File: src/rtl/seq_divider_pkg.sv
// seq_divider_pkg: shared FSM state encoding and default operand width for seq_divider.
package seq_divider_pkg;
   localparam int DEFAULT_WIDTH = 8;
   typedef enum logic [1:0] {IDLE, RUN, DONE} state_t;
endpackage

File: src/rtl/seq_divider_div_step.sv
// div_step: one restoring-division trial subtraction, built on the ripple carry-propagate adder rca.
module rca #(parameter int N = 9) (
   input  logic [N-1:0] a,
   input  logic [N-1:0] b,
   input  logic         ci,
   output logic [N-1:0] s,
   output logic         co
);
   logic [N:0] c;
   assign c[0] = ci;
   genvar i;
   generate
      for (i = 0; i < N; i++) begin : g_bit
         assign s[i]   = a[i] ^ b[i] ^ c[i];
         assign c[i+1] = (a[i] & b[i]) | (c[i] & (a[i] ^ b[i]));
      end
   endgenerate
   assign co = c[N];
endmodule

module div_step #(parameter int WIDTH = 8) (
   input  logic [WIDTH:0]   partial,
   input  logic [WIDTH-1:0] divisor,
   output logic [WIDTH-1:0] diff,
   output logic             nonneg
);
   logic [WIDTH:0] sum;
   logic           co;
   rca #(.N(WIDTH+1)) u_rca (
      .a  (partial),
      .b  (~{1'b0, divisor}),
      .ci (1'b1),
      .s  (sum),
      .co (co)
   );
   // no borrow means partial >= divisor; the difference then always fits WIDTH bits
   assign nonneg = co & ~sum[WIDTH];
   assign diff   = sum[WIDTH-1:0];
endmodule

File: src/rtl/seq_divider.sv
// seq_divider: radix-2 restoring sequential divider with valid/ready handshakes.
// Define SEQ_DIVIDER_SIGNED_EN for two's-complement operands (truncating quotient, remainder follows dividend).
module seq_divider
   import seq_divider_pkg::*;
#(
   parameter int WIDTH = DEFAULT_WIDTH
) (
   input  logic             clk,
   input  logic             rst,
   input  logic             in_valid,
   output logic             in_ready,
   input  logic [WIDTH-1:0] dividend,
   input  logic [WIDTH-1:0] divisor,
   output logic             out_valid,
   input  logic             out_ready,
   output logic [WIDTH-1:0] quotient,
   output logic [WIDTH-1:0] remainder,
   output logic             div_by_zero
);
   localparam int CW = (WIDTH > 2) ? $clog2(WIDTH) : 1;
   state_t           state, state_nx;
   logic [WIDTH-1:0] rem, qsh, dvs, ma, mb, q_nx, r_nx, q_fix, r_fix;
   logic [WIDTH:0]   partial;
   logic [CW-1:0]    cnt;
   logic             a_neg, b_neg, q_neg, r_neg, nonneg, accept;
   logic [WIDTH-1:0] diff;
`ifdef SEQ_DIVIDER_SIGNED_EN
   assign a_neg = dividend[WIDTH-1];
   assign b_neg = divisor[WIDTH-1];
`else
   assign a_neg = 1'b0;
   assign b_neg = 1'b0;
`endif
   assign ma      = a_neg ? -dividend : dividend;
   assign mb      = b_neg ? -divisor : divisor;
   assign accept  = in_valid && in_ready;
   assign partial = {rem, qsh[WIDTH-1]};
   div_step #(.WIDTH(WIDTH)) u_step (
      .partial (partial),
      .divisor (dvs),
      .diff    (diff),
      .nonneg  (nonneg)
   );
   assign r_nx  = nonneg ? diff : partial[WIDTH-1:0];
   assign q_nx  = {qsh[WIDTH-2:0], nonneg};
   // sign fix-up folds into the final iteration edge; most-negative / -1 wraps naturally
   assign q_fix = q_neg ? -q_nx : q_nx;
   assign r_fix = r_neg ? -r_nx : r_nx;
   always_ff @(posedge clk or posedge rst) begin
      if (rst) state <= IDLE;
      else     state <= state_nx;
   end
   always_comb begin
      state_nx = state == IDLE ? (accept ? (divisor == '0 ? DONE : RUN) : IDLE)
               : state == RUN  ? (cnt == '0 ? DONE : RUN)
               : (out_ready ? IDLE : DONE);
   end
   always_comb begin
      in_ready  = state == IDLE;
      out_valid = state == DONE;
   end
   always_ff @(posedge clk or posedge rst) begin
      if (rst) begin
         rem         <= '0;
         qsh         <= '0;
         dvs         <= '0;
         cnt         <= '0;
         q_neg       <= 1'b0;
         r_neg       <= 1'b0;
         quotient    <= '0;
         remainder   <= '0;
         div_by_zero <= 1'b0;
      end else if (accept) begin
         rem   <= '0;
         qsh   <= ma;
         dvs   <= mb;
         cnt   <= CW'(WIDTH-1);
         q_neg <= a_neg ^ b_neg;
         r_neg <= a_neg;
         if (divisor == '0) begin
            quotient    <= '1;
            remainder   <= dividend;
            div_by_zero <= 1'b1;
         end
      end else if (state == RUN) begin
         rem <= r_nx;
         qsh <= q_nx;
         cnt <= cnt - CW'(1);
         if (cnt == '0) begin
            quotient    <= q_fix;
            remainder   <= r_fix;
            div_by_zero <= 1'b0;
         end
      end
   end
endmodule
File: config.mk
export PLATFORM = asap7
export DESIGN_NAME = seq_divider
export DESIGN_NICKNAME = d
export VERILOG_FILES = /design/src/rtl/seq_divider_pkg.sv /design/src/rtl/seq_divider_div_step.sv /design/src/rtl/seq_divider.sv
export SDC_FILE = /design/constraint.sdc
export NUM_CORES = 1
export LEC_CHECK = 0
export BUFFER_PORTS_ARGS = -buffer_cell BUFx2_ASAP7_75t_R
export CELL_PAD_IN_SITES_DETAIL_PLACEMENT = 1
export CELL_PAD_IN_SITES_GLOBAL_PLACEMENT = 1
export CORE_MARGIN = 3
export CORE_UTILIZATION = 47
export CORNER = BC
export DETAILED_ROUTE_END_ITERATION = 7
export PLACE_DENSITY = 0.82
export SLEW_MARGIN = 40
export SYNTH_ARGS = -nofsm -noshare
export SYNTH_HDL_FRONTEND = slang
export SYNTH_SLANG_ARGS = --single-unit
File: constraint.sdc
# times in ps, capacitances in fF
create_clock -name clk -period 440 [get_ports clk]
set_clock_uncertainty 20 [all_clocks]
set_input_delay 44 -clock clk [delete_from_list [all_inputs] [get_ports clk]]
set_output_delay 44 -clock clk [all_outputs]
set_load 0.5 [all_outputs]
File: asap7_excerpts/config.mk
# Excerpt of asap7/config.mk
# A value set with ?= is a default, which the design's own settings replace.
export DONT_USE_CELLS          = *x1p*_ASAP7* *xp*_ASAP7*
export DONT_USE_CELLS          += SDF* ICG*
export MIN_ROUTING_LAYER       ?= M2
export MIN_CLK_ROUTING_LAYER   ?= M4
export MAX_ROUTING_LAYER       ?= M7
File: asap7_excerpts/tech.lef
# Excerpt of asap7/lef/asap7_tech_1x_201209.lef
LAYER M2
  TYPE ROUTING ;
  DIRECTION HORIZONTAL ;
  WIDTH 0.018 ;
  PITCH 0.045 0.036 ;
END M2
LAYER M3
  TYPE ROUTING ;
  DIRECTION VERTICAL ;
  PITCH 0.036 ;
  WIDTH 0.018 ;
END M3
LAYER M4
  TYPE ROUTING ;
  DIRECTION HORIZONTAL ;
  PITCH 0.048 ;
  WIDTH 0.024 ;
END M4
LAYER M5
  TYPE ROUTING ;
  DIRECTION VERTICAL ;
  PITCH 0.048 ;
  WIDTH 0.024 ;
END M5
LAYER M6
  TYPE ROUTING ;
  DIRECTION HORIZONTAL ;
  PITCH 0.064 ;
  WIDTH 0.032 ;
END M6
LAYER M7
  TYPE ROUTING ;
  DIRECTION VERTICAL ;
  PITCH 0.064 ;
  WIDTH 0.032 ;
  TYPE ROUTING ;
  DIRECTION VERTICAL ;
END M7
# Excerpt of asap7/lef/asap7sc7p5t_28_R_1x_220121a.lef
SITE asap7sc7p5t
  CLASS CORE ;
  SIZE 0.054 BY 0.270 ;
END asap7sc7p5t
File: asap7_excerpts/setRC.tcl
# Excerpt of asap7/setRC.tcl
# kohm/um and fF/um, for estimates until the routed wires are extracted.
set_layer_rc -layer M2 -resistance 4.62311E-02 -capacitance 1.84542E-01
set_layer_rc -layer M3 -resistance 3.63251E-02 -capacitance 1.53955E-01
set_layer_rc -layer M4 -resistance 2.03083E-02 -capacitance 1.89434E-01
set_layer_rc -layer M5 -resistance 1.93005E-02 -capacitance 1.71593E-01
set_layer_rc -layer M6 -resistance 1.18619E-02 -capacitance 1.76146E-01
set_layer_rc -layer M7 -resistance 1.25311E-02 -capacitance 1.47030E-01
set_wire_rc -signal -resistance 3.23151E-02 -capacitance 1.73323E-01
set_wire_rc -clock -resistance 5.13971E-02 -capacitance 1.44549E-01
File: asap7_excerpts/cells.lib
/* Excerpt of the cell library that the flow read, with its values unchanged. Cells: for some kinds
   of gate, the type with the most instances after synthesis (run 1). It also covers part of the
   worst setup path after layout (run 1). Delay tables are given for some arcs of that path, cut to
   the rows and columns near its slews and loads. Where several tables fit an arc's edges, the
   slowest sets its delay; tables that set no delay on this path are left out. Further tables are
   examples, with their first few index points only. Units and nominal conditions, the same in each
   file, are given once. Other cells, attributes and tables are omitted. */
/* asap7/lib/NLDM/asap7sc7p5t_AO_RVT_FF_nldm_211120.lib.gz */
library (asap7sc7p5t_AO_RVT_FF_nldm_211120) {
  delay_model : table_lookup;
  capacitive_load_unit (1,ff);
  leakage_power_unit : "1pW";
  time_unit : "1ps";
  voltage_unit : "1V";
  nom_temperature : 0;
  nom_voltage : 0.77;
  operating_conditions (PVT_0P77V_0C) {
    process : 1;
    temperature : 0;
    voltage : 0.77;
  }
  cell (AO21x1_ASAP7_75t_R) {
    area : 0.08748;
    leakage_power () {
      value : 82.0151;
    }
    pin (Y) {
      direction : output;
      function : "(A1 * A2) + (B)";
      max_capacitance : 46.08;
    }
    pin (A1) {
      direction : input;
      capacitance : 0.620008;
    }
    pin (A2) {
      direction : input;
      capacitance : 0.634173;
    }
    pin (B) {
      direction : input;
      capacitance : 0.634463;
    }
  }
}
/* asap7/lib/NLDM/asap7sc7p5t_INVBUF_RVT_FF_nldm_220122.lib.gz */
library (asap7sc7p5t_INVBUF_RVT_FF_nldm_211120) {
  lu_table_template (delay_template_7x7_x1) {
    variable_1 : input_net_transition;
    variable_2 : total_output_net_capacitance;
  }
  power_lut_template (power_template_7x7_x1) {
    variable_1 : input_transition_time;
    variable_2 : total_output_net_capacitance;
  }
  cell (INVx1_ASAP7_75t_R) {
    area : 0.04374;
    leakage_power () {
      value : 32.6162;
    }
    pin (Y) {
      direction : output;
      function : "!A";
      max_capacitance : 46.08;
      timing () {
        related_pin : "A";
        timing_sense : negative_unate;
        timing_type : combinational;
        cell_fall (delay_template_7x7_x1) {
          index_1 ("10, 20, 40, 80");
          index_2 ("1.44, 2.88");
          values ( \
            "7.93671, 11.3697", \
            "10.1602, 14.3589", \
            "13.0167, 18.6943", \
            "16.525, 24.021" \
          );
        }
      }
      internal_power () {
        related_pin : "A";
        rise_power (power_template_7x7_x1) {
          index_1 ("5, 10, 20");
          index_2 ("0.72, 1.44");
          values ( \
            "0.156114, 0.160783", \
            "0.150311, 0.153121", \
            "0.152338, 0.153436" \
          );
        }
      }
    }
    pin (A) {
      direction : input;
      capacitance : 0.683716;
    }
  }
}
/* asap7/lib/NLDM/asap7sc7p5t_OA_RVT_FF_nldm_211120.lib.gz */
library (asap7sc7p5t_OA_RVT_FF_nldm_211120) {
  lu_table_template (delay_template_7x7_x1) {
    variable_1 : input_net_transition;
    variable_2 : total_output_net_capacitance;
  }
  cell (OA21x2_ASAP7_75t_R) {
    area : 0.10206;
    leakage_power () {
      value : 118.393;
    }
    pin (Y) {
      direction : output;
      function : "(A1 * B) + (A2 * B)";
      max_capacitance : 92.16;
    }
    pin (A1) {
      direction : input;
      capacitance : 0.618357;
    }
    pin (A2) {
      direction : input;
      capacitance : 0.64849;
    }
    pin (B) {
      direction : input;
      capacitance : 0.636321;
    }
  }
  cell (OA31x2_ASAP7_75t_R) {
    area : 0.2187;
    pin (Y) {
      direction : output;
      function : "(A1 * B1) + (A2 * B1) + (A3 * B1)";
      max_capacitance : 92.16;
      timing () {
        related_pin : "A3";
        timing_sense : positive_unate;
        timing_type : combinational;
        cell_rise (delay_template_7x7_x1) {
          index_1 ("10, 20");
          index_2 ("1.44, 2.88");
          values ( \
            "19.6394, 22.3431", \
            "22.4587, 25.1474" \
          );
        }
      }
    }
    pin (A1) {
      direction : input;
      capacitance : 0.976859;
    }
    pin (A2) {
      direction : input;
      capacitance : 0.981166;
    }
    pin (A3) {
      direction : input;
      capacitance : 1.15869;
    }
    pin (B1) {
      direction : input;
      capacitance : 0.556164;
    }
  }
}
/* asap7/lib/NLDM/asap7sc7p5t_SIMPLE_RVT_FF_nldm_211120.lib.gz */
library (asap7sc7p5t_SIMPLE_RVT_FF_nldm_250407) {
  lu_table_template (delay_template_7x7) {
    variable_1 : input_net_transition;
    variable_2 : total_output_net_capacitance;
  }
  cell (AND2x2_ASAP7_75t_R) {
    area : 0.08748;
    cell_leakage_power : 91.3895;
    leakage_power () {
      value : 91.3895;
    }
    pin (Y) {
      direction : output;
      function : "(A * B)";
      max_capacitance : 92.16;
      timing () {
        related_pin : "B";
        timing_sense : positive_unate;
        timing_type : combinational;
        cell_rise (delay_template_7x7) {
          index_1 ("10, 20, 40");
          index_2 ("1.44, 2.88");
          values ( \
            "16.0074, 18.5079", \
            "18.674, 21.1732", \
            "22.2, 24.7497" \
          );
        }
      }
    }
    pin (A) {
      direction : input;
      capacitance : 0.565527;
    }
    pin (B) {
      direction : input;
      capacitance : 0.577011;
    }
  }
  cell (FAx1_ASAP7_75t_R) {
    area : 0.20412;
    pin (CON) {
      direction : output;
      function : "(!A * !B) + (!A * !CI) + (!B * !CI)";
      max_capacitance : 46.08;
      timing () {
        related_pin : "CI";
        timing_sense : negative_unate;
        timing_type : combinational;
        when : "(!A * B)";
        cell_rise (delay_template_7x7) {
          index_1 ("5, 10, 20");
          index_2 ("0.72, 1.44, 2.88");
          values ( \
            "13.4748, 17.357, 24.9282", \
            "14.9002, 18.8075, 26.4331", \
            "17.9819, 21.8717, 29.5052" \
          );
        }
      }
    }
    pin (SN) {
      direction : output;
      function : "(A * B * !CI) + (A * !B * CI) + (!A * B * CI) + (!A * !B * !CI)";
      max_capacitance : 46.08;
    }
    pin (A) {
      direction : input;
      capacitance : 2.04328;
    }
    pin (B) {
      direction : input;
      capacitance : 2.24198;
    }
    pin (CI) {
      direction : input;
      capacitance : 1.65129;
    }
  }
  cell (XOR2x2_ASAP7_75t_R) {
    area : 0.16038;
    pin (Y) {
      direction : output;
      function : "(A * !B) + (!A * B)";
      max_capacitance : 92.16;
      timing () {
        related_pin : "B";
        timing_sense : non_unate;
        timing_type : combinational;
        cell_rise (delay_template_7x7) {
          index_1 ("10, 20, 40");
          index_2 ("5.76, 11.52, 23.04");
          values ( \
            "32.4869, 40.5247, 55.8974", \
            "35.4471, 43.4804, 58.8523", \
            "39.8584, 47.8967, 63.2699" \
          );
        }
      }
    }
    pin (A) {
      direction : input;
      capacitance : 0.995826;
    }
    pin (B) {
      direction : input;
      capacitance : 1.08174;
    }
  }
}
/* asap7/lib/NLDM/asap7sc7p5t_SEQ_RVT_FF_nldm_220123.lib */
library (asap7sc7p5t_SEQ_RVT_FF_nldm_220123) {
  power_lut_template (passive_power_template_7x1) {
    variable_1 : input_transition_time;
  }
  cell (DFFASRHQNx1_ASAP7_75t_R) {
    area : 0.37908;
    leakage_power () {
      value : 190.671;
    }
    pin (QN) {
      direction : output;
      function : "IQN";
      max_capacitance : 46.08;
    }
    pin (CLK) {
      direction : input;
      capacitance : 0.503152;
      internal_power () {
        when : "(!D * !RESETN * !SETN * !QN)";
        rise_power (passive_power_template_7x1) {
          index_1 ("5, 10, 20");
          values ( \
            "0.3345, 0.32966, 0.324972" \
          );
        }
      }
    }
    pin (D) {
      direction : input;
      capacitance : 0.623429;
    }
    pin (RESETN) {
      direction : input;
      capacitance : 0.802909;
    }
    pin (SETN) {
      direction : input;
      capacitance : 1.16446;
    }
    ff (IQN,IQNN) {
      clear : "!SETN";
      clocked_on : "CLK";
      next_state : "!D";
      preset : "!RESETN";
    }
  }
}
==> After elaboration in Yosys (flattened, before gate mapping) <==
Index checks and enable logic that the tools add are counted.
{ "word_totals": {"ff_bits": 46, "inputBits": 20, "out_inout_bits": 19, "elab_cells": 91} }
{ "classes": {"add_sub_neg": 1, "n_eq_ne": 3, "mux": 25, "bitwise_logic": 47, "reduce_logical": 7} }
{ "ops": {"columns": ["cell", "count"], "rows": [
  ["8-bit two-way mux", 13],
  ["1-bit AND", 18],
  ["1-bit XOR", 17],
  ["2-bit two-way mux", 6],
  ["8-bit inverter with 9-bit output", 1],
  ["1-bit OR", 9],
  ["8-bit logical NOT", 1],
  ["3-bit two-way mux", 2],
  ["1-bit two-way mux", 4],
  ["2-bit nonzero test", 2],
  ["3-bit logical NOT", 1],
  ["3-bit AND reduction", 1],
  ["3-bit by 1-bit subtractor with 3-bit output (second input constant)", 1],
  ["2-bit by 1-bit == test with 1-bit output (second input constant)", 1],
  ["2-bit == test (second input constant)", 1],
  ["2-bit logical NOT", 1],
  ["2-bit by 1-bit inequality test with 1-bit output (second input constant)", 1],
  ["1-bit inverter", 2],
  ["1-bit logical AND", 1]
]} }

==> Logic depth before layout (Yosys ltp) <==
Gate-level depths: netlist (run 1).
{ "depth": {"ltp_word": 24, "ltp_mapped": 18, "depth_no_buf": 18} }

==> Modules after synthesis <==
From an unflattened synthesis (run 1), not the netlist that was laid out.
{ "hier_totals": {"cells_unflattened": 273, "area_unflattened_um2": 37.821} }
{ "by_module_without_submodules": {"columns": ["mod", "instances", "cells_each", "area_per_inst_um2", "seq_area_each_um2"], "rows": [
  ["seq_divider", 1, 235, 34.073, 17.438],
  ["rca", 1, 27, 3.149, 0.000],
  ["div_step", 1, 11, 0.598, 0.000]
]} }

==> Worst setup path after synthesis (run 1) <==
OpenSTA, ideal clock, no wires.
{ "synth_timing": {"path_kind": "flip-flop to flip-flop", "startpoint": "register qsh[7]", "endpoint": "register remainder[1]", "setup_ps": 14.8, "arrival_time_ps": 361.8, "t_required_ps": 405.2, "path_slack_ps": 43.4, "stages_incl_launch_ff": 19, "path_buffers": 0, "synth_period_minus_slack_ps": 396.6, "path_cell_list": "DFFASRHQNx1 -> INVx1 -> NOR2x1 -> FAx1 -> INVx1 -> FAx1 -> INVx1 -> FAx1 -> INVx1 -> FAx1 -> INVx1 -> FAx1 -> INVx1 -> FAx1 -> FAx1 -> XOR2x2 -> AND2x2 -> OA31x2 -> AO21x1"} }
{ "synth_via": {"elab_chain_cells": 23, "elab_cells_between_ends": 27, "cone_classes": "mux: 4; bitwise: 23"} }
{ "synth_lines": {"columns": ["element", "line", "text"], "rows": [
  ["start, declared", "seq_divider.sv:22", "logic [WIDTH-1:0] rem, qsh, dvs, ma, mb, q_nx, r_nx, q_fix, r_fix;"],
  ["start signal, assigned", "seq_divider.sv:75", "qsh <= ma;"],
  ["start signal, assigned", "seq_divider.sv:87", "qsh <= q_nx;"],
  ["1-bit AND or 1-bit XOR (tied branches)", "seq_divider_div_step.sv:15", "assign c[i+1] = (a[i] & b[i]) | (c[i] & (a[i] ^ b[i]));"],
  ["1-bit OR *", "seq_divider_div_step.sv:15", null],
  ["1-bit AND", "seq_divider_div_step.sv:15", null],
  ["1-bit OR", "seq_divider_div_step.sv:15", null],
  ["1-bit AND", "seq_divider_div_step.sv:15", null],
  ["1-bit OR", "seq_divider_div_step.sv:15", null],
  ["1-bit AND", "seq_divider_div_step.sv:15", null],
  ["1-bit OR", "seq_divider_div_step.sv:15", null],
  ["[... 7 more ...]", null, null],
  ["1-bit OR", "seq_divider_div_step.sv:15", null],
  ["1-bit AND or 1-bit XOR (tied branches)", "seq_divider_div_step.sv:15, seq_divider_div_step.sv:14", null],
  ["1-bit OR or 1-bit inverter (tied branches)", "seq_divider_div_step.sv:15, seq_divider_div_step.sv:37", null],
  ["1-bit AND", "seq_divider_div_step.sv:37", "assign nonneg = co & ~sum[WIDTH];"],
  ["8-bit two-way mux *", "seq_divider.sv:44", "assign r_nx = nonneg ? diff : partial[WIDTH-1:0];"],
  ["8-bit two-way mux *", "seq_divider.sv:89", "if (cnt == '0) begin"],
  ["8-bit two-way mux *", "seq_divider.sv:85", "end else if (state == RUN) begin"],
  ["8-bit two-way mux *", "seq_divider.sv:73", "end else if (accept) begin"],
  ["end signal, assigned", "seq_divider.sv:82", "remainder <= dividend;"],
  ["end signal, assigned", "seq_divider.sv:91", "remainder <= r_fix;"],
  ["end, declared", "seq_divider.sv:17", "output logic [WIDTH-1:0] remainder,"]
]} }
Every way passes the cells marked *; elsewhere a longest branch is shown, timed or not. The select of a mux whose other input is x is not followed.
A chain may end at the register's enable or synchronous reset.

==> Worst setup path in the final report (run 1) <==
{ "layout_timing": {"startpoint": "register qsh[7]", "endpoint": "register remainder[3]"} }
{ "layout_via": {"elab_chain_cells": 23, "elab_cells_between_ends": 27, "cone_classes": "mux: 4; bitwise: 23"} }
{ "layout_lines": {"columns": ["element", "line"], "rows": [
  ["1-bit AND or 1-bit XOR (tied branches)", "seq_divider_div_step.sv:15"],
  ["1-bit OR *", "seq_divider_div_step.sv:15"],
  ["1-bit AND *", "seq_divider_div_step.sv:15"],
  ["1-bit OR *", "seq_divider_div_step.sv:15"],
  ["1-bit AND *", "seq_divider_div_step.sv:15"],
  ["1-bit OR *", "seq_divider_div_step.sv:15"],
  ["1-bit AND", "seq_divider_div_step.sv:15"],
  ["1-bit OR", "seq_divider_div_step.sv:15"],
  ["[... 7 more ...]", null],
  ["1-bit OR", "seq_divider_div_step.sv:15"],
  ["1-bit AND or 1-bit XOR (tied branches)", "seq_divider_div_step.sv:15, seq_divider_div_step.sv:14"],
  ["1-bit OR or 1-bit inverter (tied branches)", "seq_divider_div_step.sv:15, seq_divider_div_step.sv:37"],
  ["1-bit AND", "seq_divider_div_step.sv:37"],
  ["8-bit two-way mux *", "seq_divider.sv:44"],
  ["8-bit two-way mux *", "seq_divider.sv:89"],
  ["8-bit two-way mux *", "seq_divider.sv:85"],
  ["8-bit two-way mux *", "seq_divider.sv:73"]
]} }
Marks and branches as above.

==> Cells and area after synthesis (run 1), for the excerpt's cell types <==
{ "synth_cells_by_type": {"columns": ["cell", "count", "area_um2"], "rows": [
  ["INVx1", 49, 2.143],
  ["DFFASRHQNx1", 46, 17.438],
  ["AND2x2", 23, 2.012],
  ["AO21x1", 16, 1.400],
  ["OA21x2", 12, 1.225],
  ["OA31x2", 7, 1.531],
  ["FAx1", 7, 1.429],
  ["XOR2x2", 2, 0.321],
  ["other types (26)", 98, 10.250],
  ["all cells", 260, 37.748]
]} }

==> Cell delays on the worst setup path of the routed design (run 1) <==
With extracted wires. A load is pins plus wire; the timer also models wire resistance, so a delay can differ from the table's value at that load.
{ "layout_path_start": {"path_kind": "flip-flop to flip-flop", "launch_clock_arrival_ps": 40.0} }
{ "layout_arcs": {"columns": ["cell", "arc", "edges", "wire_delay_in_ps", "in_slew_ps", "fanout", "load_cap_fF", "arc_delay_ps"], "rows": [
  ["DFFASRHQNx1", "CLK->QN", "rise->fall", 0.0, 30.0, 3, 2.86, 53.0],
  ["INVx1", "A->Y", "fall->rise", 0.1, 27.0, 2, 1.80, 14.1],
  ["NOR2x1", "A->Y", "rise->fall", 0.1, 17.7, 1, 1.71, 13.1],
  ["FAx1", "CI->CON", "fall->rise", 0.1, 17.7, 1, 0.78, 17.6],
  ["INVx1", "A->Y", "rise->fall", 0.0, 27.9, 1, 1.70, 12.1],
  ["FAx1", "CI->CON", "fall->rise", 0.1, 15.2, 1, 0.77, 16.8],
  ["INVx1", "A->Y", "rise->fall", 0.0, 28.1, 1, 1.75, 12.3],
  ["FAx1", "CI->CON", "fall->rise", 0.1, 15.5, 1, 0.83, 17.2],
  ["INVx1", "A->Y", "rise->fall", 0.1, 28.4, 1, 1.86, 12.7],
  ["FAx1", "CI->CON", "fall->rise", 0.2, 16.2, 1, 0.79, 17.2],
  ["INVx1", "A->Y", "rise->fall", 0.1, 27.5, 1, 1.73, 12.1],
  ["FAx1", "CI->CON", "fall->rise", 0.1, 15.3, 1, 0.74, 16.6],
  ["INVx1", "A->Y", "rise->fall", 0.0, 27.0, 1, 1.75, 12.1],
  ["FAx1", "CI->CON", "fall->rise", 0.1, 15.3, 1, 2.08, 23.8],
  ["FAx1", "A->CON", "rise->fall", 0.1, 39.9, 3, 2.92, 27.1],
  ["XOR2x2", "B->Y", "fall->rise", 0.3, 39.2, 9, 6.59, 40.5],
  ["AND2x2", "B->Y", "rise->rise", 0.8, 25.3, 2, 2.06, 20.6],
  ["OA31x2", "A3->Y", "rise->rise", 0.2, 10.7, 1, 1.03, 19.0],
  ["AO21x1", "A2->Y", "rise->rise", 0.1, 10.9, 1, 0.81, 14.2]
]} }
{ "layout_path_end": {"arrival_time_ps": 414.9, "t_required_ps": 448.4, "path_slack_ps": 33.4} }

==> reports/summary.txt, run 1 <==
fmax = 2.46 GHz
dpl cell area = 43.3 um2
hold crit path type = in2reg
DRT iter0 DRCs = 48
Clock Path Buffers = 2
critical path class = reg2reg
Yosys cell types = 34
Most used DFF post-synth = DFFASRHQNx1
share of post-route cells with drive strength above 1 = 0.353
Worst VDD drop = 5.62 mV
TritonRoute pass-1 iters = 4
# H-tree levels = 2
Worst Setup End Kind = register
Power Total = 1.12 mW
CTS root buffer = BUFx2
clock sinks = 46
Synth Cell Area = 37.7 um2
number of I/O port buffers = 38
core area = 77.0 um2
CP startpoint kind = register
vias in the first global route = 2469
pwr/cell area = 25100 nW/um2
Seq cells post-synth = 46
min cycle time layout = 407 ps
post-DR vias/cell = 6.23
standard-cell rows = 32
CP required = 448 ps
total number of vias = 2556
relative slew slack = 0.564
placed cell count = 396
Avg Inst Size Synth = 0.145 um2
Seq/Total Area, Yosys = 0.462
Skew-Pair Late Insertion Delay = 41 ps
Synth-to-Final Area Change = 18.3%
CTS tree = done
IO Pins = 39
wire length per cell = 2.02 um
aggregate negative setup slack = 0 ps
Setup-failing EPs final = 0
outcome = finished clean
CP arrival = 415 ps
Num CTS Buffers = 5
Leakage = 21.8 nW
post-synthesis async set-or-reset flop share = 1.00
Final Cycle Share = 0.924
Total GRT Usage = 0.0449
Final GP Congestion = 0.542
Max Slew Vio Count = 0
global route overflow = 0
drt total wl = 828 um
design area = 44.7 um2
antenna-violating nets left = 0
Initial Utilization = 0.490
Layout Nets = 372
DIE AREA = 224 um2
Worst Tran Pin Value = 140 ps
worst setup margin = 33.4 ps
hpwl dp = 625 um
RSZ-0062 raised after global routing = no
# DRC = 0
# diodes = 0
Die W = 15.0 um
clock-pin slew on the worst setup and hold paths = 31 ps
final cell count without fillers = 410
yosys warns = 1
pre-CTS WS = 23.8 ps
Syn Inst Count = 260
Die Ht = 15.0 um
max cap viols = 0
largest net degree at the start of global routing = 47
first-pass GRT wire length = 1320 um
Fin. Hold Viols = 0
Worst Path Max Fanout = 9
-- power by group --
part / switching (mW) / total [mW] / leakage (nW) / internal [mW]
clock: 0.0519 / 0.0996 / 0.723 / 0.0477
sequential: 0.0696 / 0.345 / 5.45 / 0.275
combinational: 0.307 / 0.677 / 15.7 / 0.370
-- logic make-up (layout without fill, tap and decap cells) --
kind of cell	Yosys count	in the layout	share of synthesized area
AND/OR/NAND/NOR	75	75	0.183
buffers and inverters	62	103	0.0888
adder cells (fa/ha/maj)	7	7	0.0379
XOR/XNOR	4	4	0.0170
AO/OA/AOI/OAI	65	65	0.210
other	1	46	0.00116
flip-flops	46	46	0.462
-- flip-flops by register name (all words and copies together), names as in the netlist --
register and flops:
quotient 8, remainder 8, dvs 8, cnt 3, state 2, rem 8, div_by_zero 1, qsh 8
-- critical path, cell delays in order, from the launching register on --
cell         delay (ps)
DFFASRHQNx1          53
INVx1                14
NOR2x1               13
FAx1                 18
INVx1                12
FAx1                 17
INVx1                12
FAx1                 17
INVx1                13
FAx1                 17
INVx1                12
FAx1                 17
INVx1                12
FAx1                 24
FAx1                 27
XOR2x2               41
AND2x2               21
OA31x2               19
AO21x1               14
-- synthesized netlist by cell type (6+ instances only) --
cell / instances / area [um2]
AND2x2: 23 / 2.01
AND3x1: 11 / 0.962
AO21x1: 16 / 1.40
AOI22x1: 6 / 0.875
DFFASRHQNx1: 46 / 17.4
FAx1: 7 / 1.43
INVx1: 49 / 2.14
NAND2x1: 8 / 0.700
OA211x2: 8 / 0.933
OA21x2: 12 / 1.22
OA31x2: 7 / 1.53
OAI21x1: 6 / 0.700
OR2x2: 10 / 0.875
OR3x1: 9 / 0.787
-- cell type report --
class | instances | area [um2]
clock inverters | 1 | 0.0729
flip-flops and latches | 46 | 17.4
inverters | 49 | 2.14
well taps | 64 | 1.87
multi-input cells | 151 | 16.9
fillers | 576 | 32.3
clock buffers | 7 | 0.831
repair buffers | 46 | 3.40
tie cells | 46 | 2.01
-- per-layer routing --
| layer | up-vias | track usage | wire length [um] |
|---|---|---|---|
| M1 | 965 | - | - |
| M2 | 1433 | 0.0981 | 315 |
| M3 | 127 | 0.0852 | 390 |
| M4 | 31 | 0.0199 | 79 |
| M5 | 0 | 0.0160 | 43 |
| M6 | 0 | 0 | 0 |
| M7 | - | 0 | 0 |
-- final timing paths --
path / from / to / slack [ps] / depth (start not counted)
min in group asynchronous: rst / div_by_zero / 8 / 3
worst max-delay path: qsh[7] / remainder[3] / 33 / 18
max in group asynchronous: rst / qsh[7] / 361 / 3
worst min register to register: qsh[3] / quotient[4] / 15 / 1
worst max register to register: qsh[7] / remainder[3] / 33 / 18
worst min-delay path: dividend[6] / qsh[6] / 4 / 3
-- stage by stage --
stage,hold WS (ps),utilization
after CTS,2.85,0.579
final,4.33,0.580
after global placement,18.0,0.563
after floorplan,16.9,-
after global routing,0.953,0.580
after detailed placement,18.5,0.563
-- placed cells by master (no fill, tap or decap), types with 7 or more instances in the layout --
cell type    netlist  final
BUFx2              5     48
NAND2x1            8      8
AND3x1            11     11
FAx1               7      7
DFFASRHQNx1       46     46
TIEHIx1            1     46
AND2x2            23     23
OA21x2            12     12
OA31x2             7      7
INVx1             49     49
OR2x2             10     10
AO21x1            16     16
OA211x2            8      8
OR3x1              9      9
-- repair_timing --
item / CTS / global route
setup buffers: 0 / 1
hold buffers: 5 / 0
endpoints found under the hold margin: 4 / 0
resized for setup: 0 / 0
endpoints found under the setup margin: 0 / 9
No activity file was read; power rests on OpenSTA's default activity.
==> inputs of run 2 (changes only) <==
--- a/config.mk
+++ b/config.mk
@@ -12,7 +12,7 @@
 export CORE_UTILIZATION = 47
 export CORNER = BC
 export DETAILED_ROUTE_END_ITERATION = 7
-export PLACE_DENSITY = 0.82
+export PLACE_DENSITY = 0.85
 export SLEW_MARGIN = 40
 export SYNTH_ARGS = -nofsm -noshare
 export SYNTH_HDL_FRONTEND = slang
==> constraint.sdc (replaced) <==
# times in ps, capacitances in fF
create_clock -name clk -period 460 [get_ports clk]
set_clock_uncertainty 20 [all_clocks]
set_input_delay 46 -clock clk [delete_from_list [all_inputs] [get_ports clk]]
set_output_delay 46 -clock clk [all_outputs]
set_load 0.5 [all_outputs]
==> reports/summary.txt, run 2 (same netlist as run 1, synthesis figures left out) <==
hold crit path type = in2reg
Layout Nets = 372 (unchanged)
Max Slew Vio Count = 0 (unchanged)
wl on M2 = 308 um (-2.2%)
Worst VDD drop = 5.12 mV (-8.9%)
first-pass GRT wire length = 1360 um (+3.1%)
CP max-delay cell = DFFASRHQNx1
most frequent cells in the layout = 49 x INVx1, 49 x BUFx2, 46 x DFFASRHQNx1, 46 x TIEHIx1, 23 x AND2x2
largest net degree at the start of global routing = 34 (-28%)
Worst Setup End Kind = register
Initial Utilization = 0.490 (unchanged)
Leakage = 21.7 nW (-0.81%)
CTS root buffer = BUFx2
global route overflow = 0 (unchanged)
critical path class = reg2reg
standard-cell rows = 32 (unchanged)
hpwl dp = 654 um (+4.7%)
Total GRT Usage = 0.0461 (+0.00117)
Final GP Congestion = 0.563 (+4.0%)
max cap viols = 0 (unchanged)
min cycle time layout = 426 ps (+19.7 ps)
outcome = finished clean
area of the multi-input gates = 16.9 um2 (unchanged)
drt total wl = 847 um (+2.3%)
Worst Path Max Fanout = 9 (unchanged)
Die W = 15.0 um (unchanged)
RSZ-0062 raised after global routing = no
# H-tree levels = 2 (unchanged)
Skew-Pair Late Insertion Delay = 42 ps (about the same)
share of post-route cells with drive strength above 1 = 0.353 (unchanged)
dpl cell area = 43.3 um2 (unchanged)
Final Cycle Share = 0.927 (+0.00274)
Fin. Hold Viols = 0 (unchanged)
TritonRoute pass-1 iters = 3 (-1)
cells along the critical path = INVx1 > NOR2x1 > FAx1 > INVx1 > FAx1 > INVx1 > FAx1 > INVx1 > FAx1 > INVx1 > FAx1 > INVx1 > FAx1 > FAx1 > XOR2x2 > AND2x2 > OA31x2 > AO21x1
# diodes = 0 (unchanged)
# DRC = 0 (unchanged)
CTS tree = done
fmax = 2.35 GHz (-4.6%)
relative slew slack = 0.554 (-0.00926)
wire length per cell = 2.07 um (+2.3%)
Worst Tran Pin Value = 143 ps (+2.96 ps)
CP startpoint kind = register
Fillers = 586 (+1.7%)
core area = 77.0 um2 (unchanged)
CP required = 469 ps (+21 ps)
routed wl M4 = 92 um (+16%)
Max stage delay on crit path = 54 ps (about the same)
M3 WL = 411 um (+5.4%)
Num CTS Buffers = 5 (unchanged)
Die Ht = 15.0 um (unchanged)
antenna-violating nets left = 0 (unchanged)
IO Pins = 39 (unchanged)
post-DR vias/cell = 6.45 (+3.4%)
Setup-failing EPs final = 0 (unchanged)
Hold WS = 5.34 ps (+1.01 ps)
r2r startpoint = qsh[7]
total number of vias = 2643 (+3.4%)
design area = 44.5 um2 (-0.29%)
vias in the first global route = 2583 (+4.6%)
Synth-to-Final Area Change = 18.0%
number of I/O port buffers = 38 (unchanged)
hold_sp = dividend[5]
clock sinks = 46 (unchanged)
CP most frequent cell = FAx1
final cell count without fillers = 410 (unchanged)
DIE AREA = 224 um2 (unchanged)
pwr/cell area = 23900 nW/um2 (-4.9%)
register area = 17.4 um2 (unchanged)
worst setup path startpoint = qsh[7]
Clock Path Buffers = 2 (unchanged)
CP arrival = 436 ps (+21 ps)
placed cell count = 396 (unchanged)
clock-pin slew on the worst setup and hold paths = 34 ps (+3 ps)
DRT iter0 DRCs = 64 (+33%)
aggregate negative setup slack = 0 ps (unchanged)
Power Total = 1.06 mW (-5.2%)
run 2: final timing paths:
check | endpoint | slack [ps] | cells after the start
max | remainder[3] | 34 | 18
min | qsh[5] | 5 | 3
max reg2reg | remainder[3] | 34 | 18
min reg2reg | quotient[7] | 18 | 1
max in group asynchronous | dvs[6] | 332 | 4
min in group asynchronous | quotient[6] | 8 | 3
run 2: repair_timing:
action / 4_1_cts / 5_1_grt
setup buffers: 0 / 0
hold endpoints to repair: 17 / 0
resized for setup: 0 / 0
hold buffers: 6 / 0
run 2: final cells by class:
class,count,share of cell area
clock buffers,6,0.0134
clock inverters,2,0.00426
inverters,49,0.0481
multi-input cells,151,0.380
flip-flops and latches,46,0.391
well taps,64,0.0419
tie cells,46,0.0452
repair buffers,46,0.0759
run 2: routing by layer:
layer,vias up,GRT usage
M5,2,0.0144
M6,0,0
M1,964,-
M2,1483,0.0979
M3,170,0.0911
M4,24,0.0208
M7,-,0
run 2: report_power, final:
group          leakage (nW)  switching [mW]  internal, mW  total [mW]
registers              5.45          0.0679         0.263       0.331
clock network         0.593          0.0526        0.0332      0.0858
logic                  15.6           0.296         0.351       0.646
total                  21.7           0.416         0.647        1.06
run 2: critical path: cells and delay by family, from the launching register on:
kind                       cells  cell delay [ps]
AOI/OAI and AO/OA              2               33
xor gates and xnor gates       1               44
buffers and inverters          6               77
and+or+nand+nor                2               34
adders and majority gates      7              149
DFF                            1               54
run 2: through the flow:
| stage | util | worst slack (ps) |
|---|---|---|
| floorplan | - | 63.4 |
| global placement | 0.563 | 51.3 |
| detailed placement | 0.563 | 41.8 |
| CTS | 0.579 | 32.5 |
| global route | 0.579 | 14.7 |
| finish | 0.579 | 33.7 |
